[config.mk]
export PLATFORM = asap7
export DESIGN_NAME = issue_ctrl_flat
export DESIGN_NICKNAME = d
export VERILOG_FILES = /design/src/rtl/issue_ctrl_if.sv /design/src/rtl/issue_ctrl.sv /design/src/flat_wrapper.sv
export SDC_FILE = /design/constraint.sdc
export NUM_CORES = 1
export LEC_CHECK = 0
export ABC_AREA = 1
export BUFFER_PORTS_ARGS = -buffer_cell BUFx2_ASAP7_75t_R
export CAP_MARGIN = 20
export CORE_ASPECT_RATIO = 1.4
export CORE_MARGIN = 2
export CORE_UTILIZATION = 54
export CORNER = WC
export CTS_BUF_LIST = BUFx8_ASAP7_75t_R
export DETAILED_ROUTE_END_ITERATION = 10
export GPL_ROUTABILITY_DRIVEN = 0
export GPL_TIMING_DRIVEN = 0
export PLACE_DENSITY = 0.94
export SYNTH_ARGS = -nofsm -noshare
export SYNTH_HDL_FRONTEND = slang
export SYNTH_SLANG_ARGS = --single-unit
[constraint.sdc]
# times in ps, capacitances in fF
create_clock -name clock -period 440 [get_ports clock]
set_clock_uncertainty 10 [all_clocks]
set_input_delay 88 -clock clock [delete_from_list [all_inputs] [get_ports clock]]
set_output_delay 88 -clock clock [all_outputs]
set_load 0.5 [all_outputs]
[src/rtl/issue_ctrl_if.sv]
// ============================================================================
// Module      : issue_ctrl_if
// Description : Decode-stage handshake between the fetch/decode datapath and
//               the issue controller: the presented instruction and the
//               enables/stall returned for it.
// Revision    : 1.0 - initial release
// ============================================================================
`default_nettype none

interface issue_ctrl_if;
  logic        insn_valid;
  logic [31:0] insn;
  logic        enable_fetch;
  logic        enable_decode;
  logic        stall;

  // Datapath side: presents the instruction, obeys the enables
  modport master (
    output insn_valid,
    output insn,
    input  enable_fetch,
    input  enable_decode,
    input  stall
  );

  // Controller side: inspects the instruction, drives the enables
  modport slave (
    input  insn_valid,
    input  insn,
    output enable_fetch,
    output enable_decode,
    output stall
  );
endinterface

`default_nettype wire

[src/rtl/issue_ctrl.sv]
// ============================================================================
// Module      : issue_ctrl
// Description : Issue/stall controller for the MIPS fetch and decode stages.
//               Holds issue on load-use hazards and on accesses to the
//               multi-cycle MULT/DIV unit (and HI/LO) while it is busy.
// Revision    : 1.0 - initial release
// ============================================================================
`default_nettype none

module issue_ctrl #(
  parameter int MULT_CYCLES = 4,
  parameter int DIV_CYCLES  = 32,
  parameter int CNT_W       = 6
) (
  input  logic         clock,
  input  logic         reset_n,
  input  logic         start,
  input  logic         stop,
  issue_ctrl_if.slave  dec,
  output logic         md_busy,
  output logic [1:0]   state_out
);

  localparam logic [1:0] ST_IDLE       = 2'd0;
  localparam logic [1:0] ST_RUN        = 2'd1;
  localparam logic [1:0] ST_LOAD_STALL = 2'd2;
  localparam logic [1:0] ST_MD_WAIT    = 2'd3;

  localparam logic [CNT_W-1:0] MULT_LOAD = CNT_W'(MULT_CYCLES);
  localparam logic [CNT_W-1:0] DIV_LOAD  = CNT_W'(DIV_CYCLES);
  localparam logic [CNT_W-1:0] CNT_ONE   = CNT_W'(1);

  logic [1:0]       state_q, state_d;
  logic [CNT_W-1:0] cnt_q, cnt_d;
  logic             last_load_valid_q, last_load_valid_d;
  logic [4:0]       last_load_rt_q, last_load_rt_d;

  logic [5:0] op, func;
  logic [4:0] rs, rt;
  logic       is_load, reads_rt, is_mult, is_div, is_md, is_hilo;
  logic       load_haz, md_haz, any_haz, issue;
  logic       en_fetch, en_decode, stall_o;
  logic       unused_insn_bits;

  // Immediate/shamt/rd bits play no part in hazard detection
  assign unused_insn_bits = ^dec.insn[15:6];

  // Decode the presented instruction and evaluate both hazards against it
  always_comb begin
    op       = dec.insn[31:26];
    rs       = dec.insn[25:21];
    rt       = dec.insn[20:16];
    func     = dec.insn[5:0];
    is_load  = (op == 6'b100011) || (op == 6'b100000) || (op == 6'b100100);
    reads_rt = (op == 6'b000000) || (op == 6'b101011) || (op == 6'b101000) ||
               (op == 6'b000100) || (op == 6'b000101);
    is_mult  = (op == 6'b000000) && ((func == 6'b011000) || (func == 6'b011001));
    is_div   = (op == 6'b000000) && ((func == 6'b011010) || (func == 6'b011011));
    is_md    = is_mult || is_div;
    is_hilo  = (op == 6'b000000) && ((func == 6'b010000) || (func == 6'b010010));
    md_busy  = (cnt_q != '0);
    load_haz = dec.insn_valid && last_load_valid_q &&
               ((rs == last_load_rt_q) || (reads_rt && (rt == last_load_rt_q)));
    md_haz   = dec.insn_valid && md_busy && (is_md || is_hilo);
    any_haz  = load_haz || md_haz;
  end

  // State register
  always_ff @(posedge clock or negedge reset_n) begin
    if (!reset_n) begin
      state_q <= ST_IDLE;
    end else begin
      state_q <= state_d;
    end
  end

  // Next-state logic; stop overrides everything, md hazard beats load hazard
  always_comb begin
    state_d = state_q;
    if (stop) begin
      state_d = ST_IDLE;
    end else begin
      case (state_q)
        ST_IDLE:       if (start) state_d = ST_RUN;
        ST_RUN: begin
          if (md_haz)        state_d = ST_MD_WAIT;
          else if (load_haz) state_d = ST_LOAD_STALL;
        end
        ST_LOAD_STALL: state_d = ST_RUN;
        ST_MD_WAIT:    if (cnt_q == '0) state_d = ST_RUN;
        default:       state_d = ST_IDLE;
      endcase
    end
  end

  // Output logic: only RUN may issue; other states hold a valid insn as stalled
  always_comb begin
    en_fetch  = 1'b0;
    en_decode = 1'b0;
    stall_o   = 1'b0;
    if (state_q == ST_RUN) begin
      en_fetch  = !any_haz;
      en_decode = !any_haz;
      stall_o   = any_haz;
    end else begin
      stall_o   = dec.insn_valid;
    end
  end

  assign dec.enable_fetch  = en_fetch;
  assign dec.enable_decode = en_decode;
  assign dec.stall         = stall_o;
  assign state_out         = state_q;
  assign issue             = en_decode && dec.insn_valid;

  // Next values for load tracking and the mult/div busy counter
  always_comb begin
    last_load_valid_d = issue && is_load && (rt != 5'd0) && !stop;
    last_load_rt_d    = issue ? rt : last_load_rt_q;
    if (issue && is_mult) begin
      cnt_d = MULT_LOAD;
    end else if (issue && is_div) begin
      cnt_d = DIV_LOAD;
    end else if (cnt_q != '0) begin
      cnt_d = cnt_q - CNT_ONE;
    end else begin
      cnt_d = cnt_q;
    end
  end

  // Tracking registers; the counter keeps draining regardless of state
  always_ff @(posedge clock or negedge reset_n) begin
    if (!reset_n) begin
      cnt_q             <= '0;
      last_load_valid_q <= 1'b0;
      last_load_rt_q    <= 5'd0;
    end else begin
      cnt_q             <= cnt_d;
      last_load_valid_q <= last_load_valid_d;
      last_load_rt_q    <= last_load_rt_d;
    end
  end

endmodule

`default_nettype wire
[src/flat_wrapper.sv]
// flat-port wrapper written by rule: the top's interface ports become plain ports
module issue_ctrl_flat 
#(
  parameter int MULT_CYCLES = 4,
  parameter int DIV_CYCLES  = 32,
  parameter int CNT_W       = 6
)
  (clock, reset_n, start, stop, md_busy, state_out, dec_insn_valid, dec_insn, dec_enable_fetch, dec_enable_decode, dec_stall);
  issue_ctrl_if dec_i ();
  input  logic clock;
  input  logic reset_n;
  input  logic start;
  input  logic stop;
  output logic md_busy;
  output logic [1:0] state_out;
  input wire logic [$bits(dec_i.insn_valid)-1:0] dec_insn_valid;
  input wire logic [$bits(dec_i.insn)-1:0] dec_insn;
  output wire logic [$bits(dec_i.enable_fetch)-1:0] dec_enable_fetch;
  output wire logic [$bits(dec_i.enable_decode)-1:0] dec_enable_decode;
  output wire logic [$bits(dec_i.stall)-1:0] dec_stall;
  assign dec_i.insn_valid = dec_insn_valid;
  assign dec_i.insn = dec_insn;
  assign dec_enable_fetch = dec_i.enable_fetch;
  assign dec_enable_decode = dec_i.enable_decode;
  assign dec_stall = dec_i.stall;
  issue_ctrl #(.MULT_CYCLES(MULT_CYCLES), .DIV_CYCLES(DIV_CYCLES), .CNT_W(CNT_W)) u_core (.clock(clock), .reset_n(reset_n), .start(start), .stop(stop), .dec(dec_i), .md_busy(md_busy), .state_out(state_out));
endmodule
# Word-level counts from Yosys, hierarchy flattened
# Cells that the tools add are included.
[word_totals] reg_bits=14 out_inout_bits=6
[classes] add_sub_neg=1 n_eq_ne=21 muxes=11 reduce_logical=36
[ops] op="6-bit by 5-bit equality test with 1-bit output (second input constant)" count=6
[ops] op="6-bit equality test (second input constant)" count=5
[ops] op="6-bit two-way mux" count=3
[ops] op="1-bit logical AND" count=14
[ops] op="1-bit logical OR" count=13
[ops] op="6-bit by 3-bit equality test with 1-bit output (second input constant)" count=2
[ops] op="6-bit logical NOT" count=2
[ops] op="5-bit equality test" count=2
[ops] op="2-bit two-way mux" count=5
[ops] op="2-bit case mux with 4 select lines" count=1
[ops] op="6-bit nonzero test" count=1
[ops] op="6-bit by 1-bit subtractor with 6-bit output (second input constant)" count=1
[ops] op="5-bit nonzero test" count=1
[ops] op="2-bit equality test (second input constant)" count=2
[ops] op="4-bit by 2-bit inequality test with 1-bit output (second input constant)" count=1
[ops] op="3-bit by 2-bit inequality test with 1-bit output (second input constant)" count=1
[ops] op="3-bit inequality test (second input constant)" count=1
[ops] op="3-bit AND reduction" count=1
[ops] op="3-bit nonzero test" count=1
[ops] op="2-bit by 1-bit equality test with 1-bit output (second input constant)" count=1
[ops] op="1-bit logical NOT" count=2
[ops] op="2-bit logical NOT" count=1
[ops] op="1-bit two-way mux" count=2

# Longest topological paths before layout
# Gate-level depths: netlist of run 1.
[logic_depth] ltp_word=15 depth_mapped=11 depth_no_buf=11

# Worst setup path after synthesis of run 1
# No wires, ideal clock.
[synth_path] path_type="flip-flop to output port" from="reg u_core.cnt_q[1]" to="out dec_enable_fetch" arrival_time_ps=322.1 required_time_ps=342.0 setup_slack_ps=19.9 stages_incl_launch_ff=8 cell_sequence="DFFASRHQNx1 > NAND2x2 > NOR2x2 > NAND3x2 > NOR2x2 > OAI21x1 > AOI21x1 > BUFx2"
[synth_via] elab_chain_len=6
[synth_lines] item="from (decl)" line_no="issue_ctrl.sv:34" rtl="logic [CNT_W-1:0] cnt_q, cnt_d;"
[synth_lines] item="from (signal assigned)" line_no="issue_ctrl.sv:138" rtl="cnt_q <= cnt_d;"
[synth_lines] item="6-bit nonzero test" line_no="issue_ctrl.sv:61" rtl="md_busy = (cnt_q != '0);"
[synth_lines] item="1-bit logical AND (2 in series)" line_no="issue_ctrl.sv:64" rtl="md_haz = dec.insn_valid && md_busy && (is_md || is_hilo);"
[synth_lines] item="1-bit logical OR" line_no="issue_ctrl.sv:65" rtl="any_haz = load_haz || md_haz;"
[synth_lines] item="1-bit logical NOT"
[synth_lines] item="1-bit two-way mux"
[synth_lines] item="to (decl)" line_no="flat_wrapper.sv:18" rtl="output wire logic [$bits(dec_i.enable_fetch)-1:0] dec_enable_fetch;"
# No other way between the ends.

# Worst setup path in the final report of run 1
[layout_path] from="reg u_core.last_load_rt_q[0]" to="out dec_enable_fetch"
[layout_via] elab_chain_len=7 elab_cells_between_ends=8
[layout_lines] item="from (decl)" line_no="issue_ctrl.sv:36" rtl="logic [4:0] last_load_rt_q, last_load_rt_d;"
[layout_lines] item="from (signal assigned)" line_no="issue_ctrl.sv:140" rtl="last_load_rt_q <= last_load_rt_d;"
[layout_lines] item="5-bit equality test" line_no="issue_ctrl.sv:63" rtl="((rs == last_load_rt_q) || (reads_rt && (rt == last_load_rt_q)));"
[layout_lines] item="1-bit logical AND" line_no="issue_ctrl.sv:63"
[layout_lines] item="1-bit logical OR *" line_no="issue_ctrl.sv:63"
[layout_lines] item="1-bit logical AND *" line_no="issue_ctrl.sv:62" rtl="load_haz = dec.insn_valid && last_load_valid_q &&"
[layout_lines] item="1-bit logical OR *" line_no="issue_ctrl.sv:65"
[layout_lines] item="1-bit logical NOT *" line_no="issue_ctrl.sv:102" rtl="en_fetch = !any_haz;"
[layout_lines] item="1-bit two-way mux *" line_no="issue_ctrl.sv:101" rtl="if (state_q == ST_RUN) begin"
# Mark *: on every way between the ends. The rest lies on a longest branch, timed or not.

==> results.py, run 1 <==
metrics = {
    "run_status": {
        "outcome": "finished with violations",
        "violations": "negative setup slack",
    },
    "die": {
        "core-area_um2": 33.2,
        "die-area_um2": 98.6,
        "die_width_um": 8.98,
        "start_util": 0.566,
        "ios": 43,
        "die_h_um": 11.0,
        "fp-row-count": 25,
    },
    "logic_synthesis": {
        "synth_cell_type_count": 29,
        "avgSynthCellArea_um2": 0.136,
        "ys_ff_latch": 14,
        "yosys_warnings": 1,
        "ys_seq_area_frac": 0.283,
        "syn-instance-count": 138,
        "syn_area_um2": 18.8,
    },
    "grt": {
        "grt_max_degree": 15,
        "track_usage": 0.0485,
        "overflow": 0,
        "grt_pass1_wl_um": 637,
        "grt_pass1_vias": 1397,
    },
    "cts": {
        "clock-sinks": 14,
        "htree_num_levels": 1,
        "clk_latency_ps": 61,
        "tritoncts": "done",
        "ctsRootBufferMaster": "BUFx8",
        "numCtsBuffers": 3,
        "clock_path_buffers": 2,
        "path_clk_slew_ps": 20,
    },
    "critical_path": {
        "startpoint_type": "flip-flop",
        "cp_top_family": "flip-flops",
        "crit_path_end_kind": "output pin",
        "crit_path_max_incr_delay_ps": 102,
        "crit_required_ps": 342,
        "critPathMaxFanout": 3,
        "cp_common_cell": "BUFx3",
        "crit_slowest_cell": "DFFASRHQNx1",
        "cp.arrival_ps": 403,
        "worstSetupPathType": "flip-flop to output pin",
        "crit_chain": "BUFx3 > XNOR2x2 > NOR2x1 > NAND3x1 > OAI21x1 > AOI21x1 > BUFx3 > BUFx3",
        "cp.buffers_inverters": 3,
    },
    "cells_and_area": {
        "drive_above_1_share": 0.483,
        "multi_input_area_um2": 12.1,
        "nets": 247,
        "fill_cells": 153,
        "num_antenna_cells": 0,
        "area_delta_synth_final_pct": 37.1,
        "stdcell_count": 259,
        "regArea_um2": 5.31,
    },
    "sta": {
        "worstMarginPinSlew_ps": 101,
        "slew_headroom": 0.685,
        "hold_viol_final": 0,
        "fmax_mhz": 2000,
        "period_share": 1.14,
        "setup_slack_ps": -61.0,
        "setup_viol": 11,
        "period_minus_slack_ps": 501,
        "drv_slew": 0,
        "rsz0062_at_grt": "true",
    },
    "job": {
        "maxCapViolations": 0,
    },
    "route": {
        "drtIter0Drc": 11,
        "num_vias": 1402,
        "wl_m3_um": 216,
        "wire_per_inst_um": 1.53,
        "wl_m2_um": 131,
        "via_per_inst": 5.41,
        "drc_errors": 0,
        "dr_wl_m4_um": 36,
        "drtAntennaViolNets": 0,
        "firstDrtPassIters": 2,
        "drt-total-wl_um": 397,
    },
    "power": {
        "p_total_uw": 255,
        "cellLeakagePower_uw": 0.256,
        "ir_drop_mv": 3.95,
        "powerDensity_nw_per_um2": 9890,
    },
    "place": {
        "dpl.hpwl_um": 323,
        "io_buffers": 32,
        "dpl_worst_slack_ps": -30.5,
        "placed_cells": 233,
    },
    "hold_path": {
        "hold_path.class": "input port to async pin",
    },
}
[per-layer routing]
layer / up-vias / global-route usage / share of wire
M1: 560 / - / -
M2: 766 / 0.0938 / 0.33
M3: 65 / 0.106 / 0.54
M4: 11 / 0.0206 / 0.091
M5: 0 / 0.0118 / 0.033
M6: 0 / 0 / 0
M7: - / 0 / 0
[cell usage in the layout, fill, tap and decap left out, drive strengths merged]
master and instances:
AND5 1, AND4 1, AOI21 6, NOR2 21, AND3 4, INV 23
OA21 2, DFFASRHQN 14, OAI22 1, OR3 1, BUF 60, TIEHI 14
OR5 1, NAND3 5, NOR3 1, OR4 1, XNOR2 7, OAI21 12
AO22 1, AO21 3, XOR2 9, AND2 1, NAND2 20
[per-stage QoR]
stage | hold slack, ps | cell area (µm²) | setup TNS, ps | util
5_1_grt | 26.2 | 25.7 | -415 | 0.776
6_report | 24.4 | 25.7 | -239 | 0.776
3_5_place_dp | 84.2 | 23.1 | -142 | 0.697
3_3_place_gp | 82.2 | 23.1 | -82.6 | 0.697
2_1_floorplan | 49.8 | 19.3 | 0 | -
4_1_cts | 26.5 | 24.8 | -206 | 0.748
[what timing repair did]
action                                  4_1_cts  5_1_grt
pin swaps                                     4        8
setup buffers                                12       10
gates cloned                                  0        1
hold buffers                                  0        0
gates resized for setup                       5        5
endpoints found under the setup margin        3       10
[registers in the layout, summed over array words and instances (netlist names)]
register / count
u_core.cnt_q: 6
u_core.last_load_rt_q: 5
u_core.last_load_valid_q: 1
u_core.state_out: 2
[cells by family (layout without fill, tap and decap cells)]
logic type      count (synthesis)  after routing  synth area share
flops                          14             14             0.283
simple gates                   57             57             0.351
xor+xnor                       16             16             0.138
compound gates                 25             25             0.152
other cells                     1             14           0.00233
buf+inv                        25             83            0.0746
[power breakdown]
group / internal, µW / total (µW) / switching (µW)
registers: 48.4 / 65.9 / 17.5
clock network: 24.0 / 34.2 / 10.2
logic: 83.1 / 154 / 71.2
[worst register-to-register path, stage by stage, from the launching register on]
cell and delay, ps:
DFFASRHQNx1 109, BUFx3 43, XOR2x2 43, NAND3x1 22, NOR2x1 21, AOI21x1 23, OAI21x1 20, BUFx3 35
NOR2x2 29, BUFx12f 39, NAND2x2 15, OAI21x1 11
[area by class of cell]
type	instances	area share
multi-input combinational	98	0.472
sequential	14	0.206
timing repair buffer	54	0.159
tap	50	0.0567
inverter	23	0.0414
clock buffer	4	0.0272
tie	14	0.0238
buffer	2	0.0136
[cell usage after synthesis, drive strengths merged]
cell type  instances  area share
NAND3              5       0.057
AND2               1      0.0047
NAND2             20        0.12
OR3                1      0.0047
TIEHI              1      0.0023
OA21               2       0.011
AND3               4       0.019
NOR3               1      0.0085
XNOR2              7       0.061
INV               23       0.057
OAI22              1      0.0078
NOR2              21        0.11
AO21               3       0.014
AND5               1      0.0062
DFFASRHQN         14        0.28
BUF                2       0.018
OR4                1      0.0054
AOI21              6       0.037
XOR2               9       0.077
OR5                1      0.0062
OAI21             12       0.075
AO22               1      0.0070
AND4               1      0.0054
[path summary, 6_finish.rpt]
path,startpoint,endpoint,slack [ps],cells after the start
worst min-delay path,reset_n,u_core.cnt_q[3],24,1
worst max-delay path,u_core.last_load_rt_q[0],dec_enable_fetch,-61,8
max in group asynchronous,reset_n,u_core.state_out[1],371,1
worst max register to register,u_core.last_load_rt_q[0],u_core.last_load_rt_q[4],-12,11
worst min register to register,u_core.state_out[0],u_core.state_out[0],92,1
min in group clock,stop,u_core.state_out[0],52,3
Power figures use the tool's default switching activity.
==> run 2: changes to the inputs <==
--- a/config.mk
+++ b/config.mk
@@ -5,12 +5,11 @@
 export SDC_FILE = /design/constraint.sdc
 export NUM_CORES = 1
 export LEC_CHECK = 0
-export ABC_AREA = 1
 export BUFFER_PORTS_ARGS = -buffer_cell BUFx2_ASAP7_75t_R
 export CAP_MARGIN = 20
 export CORE_ASPECT_RATIO = 1.4
 export CORE_MARGIN = 2
-export CORE_UTILIZATION = 54
+export CORE_UTILIZATION = 52
 export CORNER = WC
 export CTS_BUF_LIST = BUFx8_ASAP7_75t_R
 export DETAILED_ROUTE_END_ITERATION = 10
==> run 2 against run 1 <==
Against the previous run:
- the run still ends with negative setup slack unresolved
- clock-buffer cell count unchanged
- synthesized cell count fell by 14%
- critical path depth shrank 1
- global-route usage rose by 0.43 points
- non-clock buffer count fell by 6
- worst hold slack lost 1.3 ps
- critical endpoint unchanged
==> results.py, run 2 <==
metrics = {
    "sta": {
        "setup_viol": 3,
        "period_minus_slack_ps": 548,
        "setup_slack_ps": -108,
        "worstMarginPinSlew_ps": 108,
        "rsz0062_at_grt": "true",
        "fmax_mhz": 1820,
        "hold_viol_final": 0,
        "drv_slew": 0,
        "slew_headroom": 0.661,
        "period_share": 1.25,
    },
    "power": {
        "powerDensity_nw_per_um2": 8940,
        "intPower_uw": 131,
        "power_frac_comb": 0.563,
        "p_clk_frac": 0.174,
        "switching_share": 0.333,
        "ir_drop_mv": 4.93,
        "power_frac_seq": 0.262,
        "p_sw_uw": 65.5,
        "cellLeakagePower_uw": 0.224,
        "p_total_uw": 196,
    },
    "cells_and_area": {
        "final_util": 0.780,
        "drive_above_1_share": 0.505,
        "mostFrequentLayoutCell": "BUFx2",
        "nets": 220,
        "area_delta_synth_final_pct": 41.0,
        "num_antenna_cells": 0,
        "fill_cells": 131,
        "design_area_um2": 22.0,
        "largest_reg_flops": 6,
        "final_cell_mix": "BUFx2 (44), INVx1 (19), DFFASRHQNx1 (14), TIEHIx1 (14), XOR2x2 (9)",
        "regMostFlops": "u_core.cnt_q",
    },
    "die": {
        "fp-row-count": 23,
        "core-area_um2": 28.2,
        "start_util": 0.553,
        "die_h_um": 10.5,
        "ios": 43,
        "die-area_um2": 90.4,
        "die_width_um": 8.63,
    },
    "critical_path": {
        "worstSetupPathType": "flip-flop to output pin",
        "crit_required_ps": 342,
        "startpoint_type": "flip-flop",
        "crit_path_end_kind": "output pin",
        "r2r-start": "u_core.last_load_rt_q[1]",
        "critPathMaxFanout": 4,
        "cp.arrival_ps": 450,
        "rr_endpoint": "u_core.cnt_q[5]",
        "r2r_slack_ps": 8,
        "reg2reg_depth": 7,
    },
    "place": {
        "io_buffers": 32,
        "dpl.hpwl_um": 308,
        "dpl_worst_slack_ps": -97.7,
        "place_area_um2": 20.0,
    },
    "cts": {
        "htree_num_levels": 1,
        "path_clk_slew_ps": 19,
        "clk_latency_ps": 61,
        "ctsRootBufferMaster": "BUFx8",
        "tritoncts": "done",
        "clock-sinks": 14,
        "holdBufCountCts": 0,
        "clock_path_buffers": 2,
        "numCtsBuffers": 3,
    },
    "logic_synthesis": {
        "avgSynthCellArea_um2": 0.132,
        "ys_async_sr_fraction": 1.00,
        "synth.most_common_cell": "INVx1",
        "synth.area.top_cells": "DFFASRHQNx1 (34%), XOR2x2 (9.3%), INVx1 (5.6%), OA21x2 (5.2%), OR5x1 (5.2%)",
        "yosys.area.top_type": "DFFASRHQNx1",
        "syn-instance-count": 118,
        "ys_ff_latch": 14,
        "syn_area_um2": 15.6,
        "yosys_warnings": 1,
        "ys_top_cells_by_count": "INVx1 (20), DFFASRHQNx1 (14), XOR2x2 (9)",
        "synth_top_area_frac": 0.341,
        "ys.flop_type": "DFFASRHQNx1",
        "synth_cell_type_count": 28,
        "ys_seq_area_frac": 0.341,
    },
    "grt": {
        "grt_pass1_vias": 1358,
        "track_usage": 0.0529,
        "overflow": 0,
        "grt_pass1_wl_um": 629,
        "grt_max_degree": 15,
    },
    "route": {
        "dr_wl_m4_um": 37,
        "drc_errors": 0,
        "wl_m3_um": 204,
        "drt-total-wl_um": 389,
        "wire_per_inst_um": 1.71,
        "drtAntennaViolNets": 0,
        "via_per_inst": 6.20,
        "drtIter0Drc": 14,
        "num_vias": 1413,
        "firstDrtPassIters": 4,
        "wl_m2_um": 121,
    },
    "run_status": {
        "violations": "negative setup slack",
        "outcome": "finished with violations",
    },
    "hold_path": {
        "hold_path.class": "input port to async pin",
    },
    "job": {
        "maxCapViolations": 0,
    },
}
-- run 2: worst max-delay path by stage --
stage / startpoint / end / slack (ps) / cells past startpoint
floorplan: u_core.last_load_rt_q[1] / dec_enable_fetch / -30 / 7
global placement: dec_insn[27] / dec_enable_fetch / -94 / 7
global route: u_core.last_load_rt_q[1] / dec_enable_fetch / -119 / 7
finish: u_core.last_load_rt_q[1] / dec_enable_fetch / -108 / 7
detailed placement: dec_insn[27] / dec_enable_fetch / -98 / 7
CTS: u_core.last_load_rt_q[1] / dec_enable_fetch / -107 / 7
-- run 2: cells by family after synthesis --
logic type,synth area share
other,0.00281
xor gates and xnor gates,0.123
DFF,0.341
buffers and inverters,0.0711
and+or+nand+nor,0.256
AOI/OAI and AO/OA,0.206
-- run 2: area by class of cell --
| type | instances | area [µm²] | area share |
|---|---|---|---|
| tie cells | 14 | 0.612 | 0.0279 |
| plain buffers | 2 | 0.175 | 0.00796 |
| repair buffers | 48 | 3.62 | 0.165 |
| flip-flops and latches | 14 | 5.31 | 0.242 |
| inverters | 20 | 0.889 | 0.0405 |
| well taps | 46 | 1.34 | 0.0610 |
| multi-input cells | 80 | 9.33 | 0.425 |
| clock buffers | 4 | 0.700 | 0.0319 |
-- run 2: timing repair --
action / CTS / global route
pin swaps: 9 / 2
setup endpoints to repair: 6 / 5
resized for setup: 4 / 4
setup buffers: 13 / 3
-- run 2: critical path, stage by stage, from the launching register on --
cell,delay [ps]
DFFASRHQNx1,112
XOR2x2,61
AND4x2,53
AND3x4,43
OA21x2,38
NOR2x1,21
BUFx3,37
BUFx6f,24
-- run 2: through the flow --
stage / instances / TNS, ps / hold WS, ps
2_1_floorplan: 131 / -46.1 / 49.8
3_3_place_gp: 209 / -441 / 72.5
3_5_place_dp: 209 / -468 / 74.2
4_1_cts: 225 / -275 / 24.3
5_1_grt: 228 / -311 / 25.8
6_report: 228 / -280 / 23.1
-- run 2: routing by layer --
layer | GRT usage | share of wire
M2 | 0.103 | 0.31
M3 | 0.114 | 0.52
M4 | 0.0132 | 0.095
M5 | 0.0238 | 0.064
M6 | 0 | 0
M7 | 0 | 0
-- run 2: power groups by stage --
stage | Combinational (µW) | Sequential [µW] | Clock [µW]
CTS | 104 | 51.5 | 34.4
detailed placement | 88.3 | 54.8 | 0
finish | 111 | 51.5 | 34.2
global placement | 86.8 | 53.9 | 0
global route | 115 | 52.2 | 35.6
floorplan | 70.5 | 52.6 | 0
==> run 3: changes to the inputs <==
--- a/config.mk
+++ b/config.mk
@@ -5,17 +5,17 @@
 export SDC_FILE = /design/constraint.sdc
 export NUM_CORES = 1
 export LEC_CHECK = 0
-export BUFFER_PORTS_ARGS = -buffer_cell BUFx2_ASAP7_75t_R
 export CAP_MARGIN = 20
 export CORE_ASPECT_RATIO = 1.4
 export CORE_MARGIN = 2
-export CORE_UTILIZATION = 52
+export CORE_UTILIZATION = 50
 export CORNER = WC
 export CTS_BUF_LIST = BUFx8_ASAP7_75t_R
 export DETAILED_ROUTE_END_ITERATION = 10
+export DONT_BUFFER_PORTS = 1
 export GPL_ROUTABILITY_DRIVEN = 0
 export GPL_TIMING_DRIVEN = 0
-export PLACE_DENSITY = 0.94
+export PLACE_DENSITY = 0.79
 export SYNTH_ARGS = -nofsm -noshare
 export SYNTH_HDL_FRONTEND = slang
 export SYNTH_SLANG_ARGS = --single-unit
==> run 3 against run 2 <==
Against the previous run:
- the run still ends with negative setup slack unresolved
- clock power down 21%
- combinational power fell by 17%
- first-iteration DRC count shrank 21%
==> results.py, run 3 (same netlist as run 2, synthesis figures left out) <==
metrics = {
    "run_status": {
        "outcome": "finished with violations",
        "violations": "negative setup slack",
    },
    "cells_and_area": {
        "nets": 187,
        "num_antenna_cells": 0,
        "area_delta_synth_final_pct": 23.3,
        "largest_reg_flops": 6,
        "stdcell_count": 194,
        "final_cell_mix": "INVx1 (20), BUFx2 (14), DFFASRHQNx1 (14), TIEHIx1 (14), XOR2x2 (9)",
        "mostFrequentLayoutCell": "INVx1",
        "design_area_um2": 19.2,
        "drive_above_1_share": 0.385,
        "regMostFlops": "u_core.cnt_q",
    },
    "cts": {
        "numCtsBuffers": 3,
        "htree_num_levels": 1,
        "clock-sinks": 14,
        "tritoncts": "done",
        "clock_path_buffers": 2,
        "path_clk_slew_ps": 18,
        "clk_latency_ps": 60,
        "ctsRootBufferMaster": "BUFx8",
    },
    "power": {
        "cellLeakagePower_uw": 0.183,
        "p_total_uw": 170,
        "ir_drop_mv": 4.59,
        "powerDensity_nw_per_um2": 8840,
    },
    "sta": {
        "period_minus_slack_ps": 513,
        "fmax_mhz": 1950,
        "setup_slack_ps": -72.7,
        "setup_viol": 3,
        "drv_slew": 0,
        "worstMarginPinSlew_ps": 97.2,
        "slew_headroom": 0.696,
        "holdWs_ps": 21.9,
        "rsz0062_at_grt": "true",
        "hold_viol_final": 0,
        "period_share": 1.17,
    },
    "grt": {
        "overflow": 0,
        "grt_pass1_vias": 1248,
        "grt_pass1_wl_um": 567,
        "track_usage": 0.0473,
        "grt_max_degree": 15,
    },
    "critical_path": {
        "r2r-start": "u_core.last_load_rt_q[0]",
        "rr_endpoint": "u_core.cnt_q[5]",
        "crit_chain": "XOR2x2 > AND4x2 > AND3x4 > OA21x2 > NOR2x1 > BUFx3",
        "critical_path.endpoint": "dec_enable_fetch",
        "startpoint_type": "flip-flop",
        "worstSetupPathType": "flip-flop to output pin",
        "crit_path_max_incr_delay_ps": 106,
        "crit_required_ps": 342,
        "path_depth": 6,
        "r2r_slack_ps": 12,
        "crit_slowest_cell": "DFFASRHQNx1",
        "cp_top_family": "simple AND/OR/NAND/NOR gates",
        "critPathMaxFanout": 3,
        "crit_path_end_kind": "output pin",
        "worstSetupStartpoint": "u_core.last_load_rt_q[0]",
        "reg2reg_depth": 7,
        "cp.buffers_inverters": 1,
        "cp.arrival_ps": 415,
    },
    "place": {
        "place_area_um2": 17.7,
        "io_buffers": 0,
        "dpl.hpwl_um": 306,
        "dpl_worst_slack_ps": -57.0,
        "placed_cells": 177,
    },
    "die": {
        "ios": 43,
        "core-area_um2": 28.8,
        "start_util": 0.540,
        "die_h_um": 10.6,
        "fp-row-count": 23,
        "die_width_um": 8.72,
        "die-area_um2": 92.5,
    },
    "route": {
        "drc_errors": 0,
        "num_vias": 1217,
        "wl_m2_um": 90,
        "drt-total-wl_um": 363,
        "firstDrtPassIters": 2,
        "via_per_inst": 6.27,
        "drtAntennaViolNets": 0,
        "drtIter0Drc": 11,
        "dr_wl_m4_um": 46,
        "wire_per_inst_um": 1.87,
        "wl_m3_um": 191,
    },
    "job": {
        "maxCapViolations": 0,
    },
    "hold_path": {
        "hold_path.class": "input port to flip-flop",
    },
}
## run 3: cell types whose count changed in the layout (fill, tap and decap cells not counted), sizes merged
cell | previous run | this run
BUF | 54 | 20
## run 3: repair_timing
item                       CTS  global route
hold endpoints to repair    14             0
hold buffers                 1             0
setup endpoints to repair    5             4
resized for setup            2             0
pin swaps                   11             7
setup buffers                9             5
## run 3: layout make-up
type                    instances  area [µm²]
clock buffers                   3       0.525
fillers                       156        9.62
plain buffers                   2       0.175
flip-flops and latches         14        5.31
repair buffers                 15        1.11
multi-input cells              80        9.27
tie cells                      14       0.612
well taps                      46        1.34
inverters                      20       0.875
## run 3: worst min path at each step
stage,startpoint,end,slack (ps),depth (start not counted)
final,dec_insn[31],u_core.last_load_valid_q,22,1
after global routing,dec_insn[31],u_core.last_load_valid_q,21,1
after CTS,dec_insn[31],u_core.last_load_valid_q,21,1
after detailed placement,reset_n,u_core.cnt_q[5],50,0
after global placement,reset_n,u_core.cnt_q[5],50,0
after floorplan,reset_n,u_core.cnt_q[0],50,0
## run 3: per-layer routing
| metal | global-route usage | share of wire | vias to the layer above |
|---|---|---|---|
| M1 | - | - | 465 |
| M2 | 0.0631 | 0.25 | 643 |
| M3 | 0.109 | 0.53 | 84 |
| M4 | 0.0318 | 0.13 | 25 |
| M5 | 0.0260 | 0.096 | 0 |
| M6 | 0 | 0 | 0 |
| M7 | 0 | 0 | - |
## run 3: stage by stage
stage          TNS, ps  utilization
2_1_floorplan    -46.1            -
3_3_place_gp      -124        0.614
3_5_place_dp      -139        0.614
4_1_cts           -180        0.653
5_1_grt           -203        0.666
6_report          -167        0.666
## run 3: report_power, final
| group | internal [µW] | switching (µW) |
|---|---|---|
| combinational | 52.6 | 38.8 |
| sequential | 41.3 | 9.94 |
| clock | 18.1 | 9.01 |
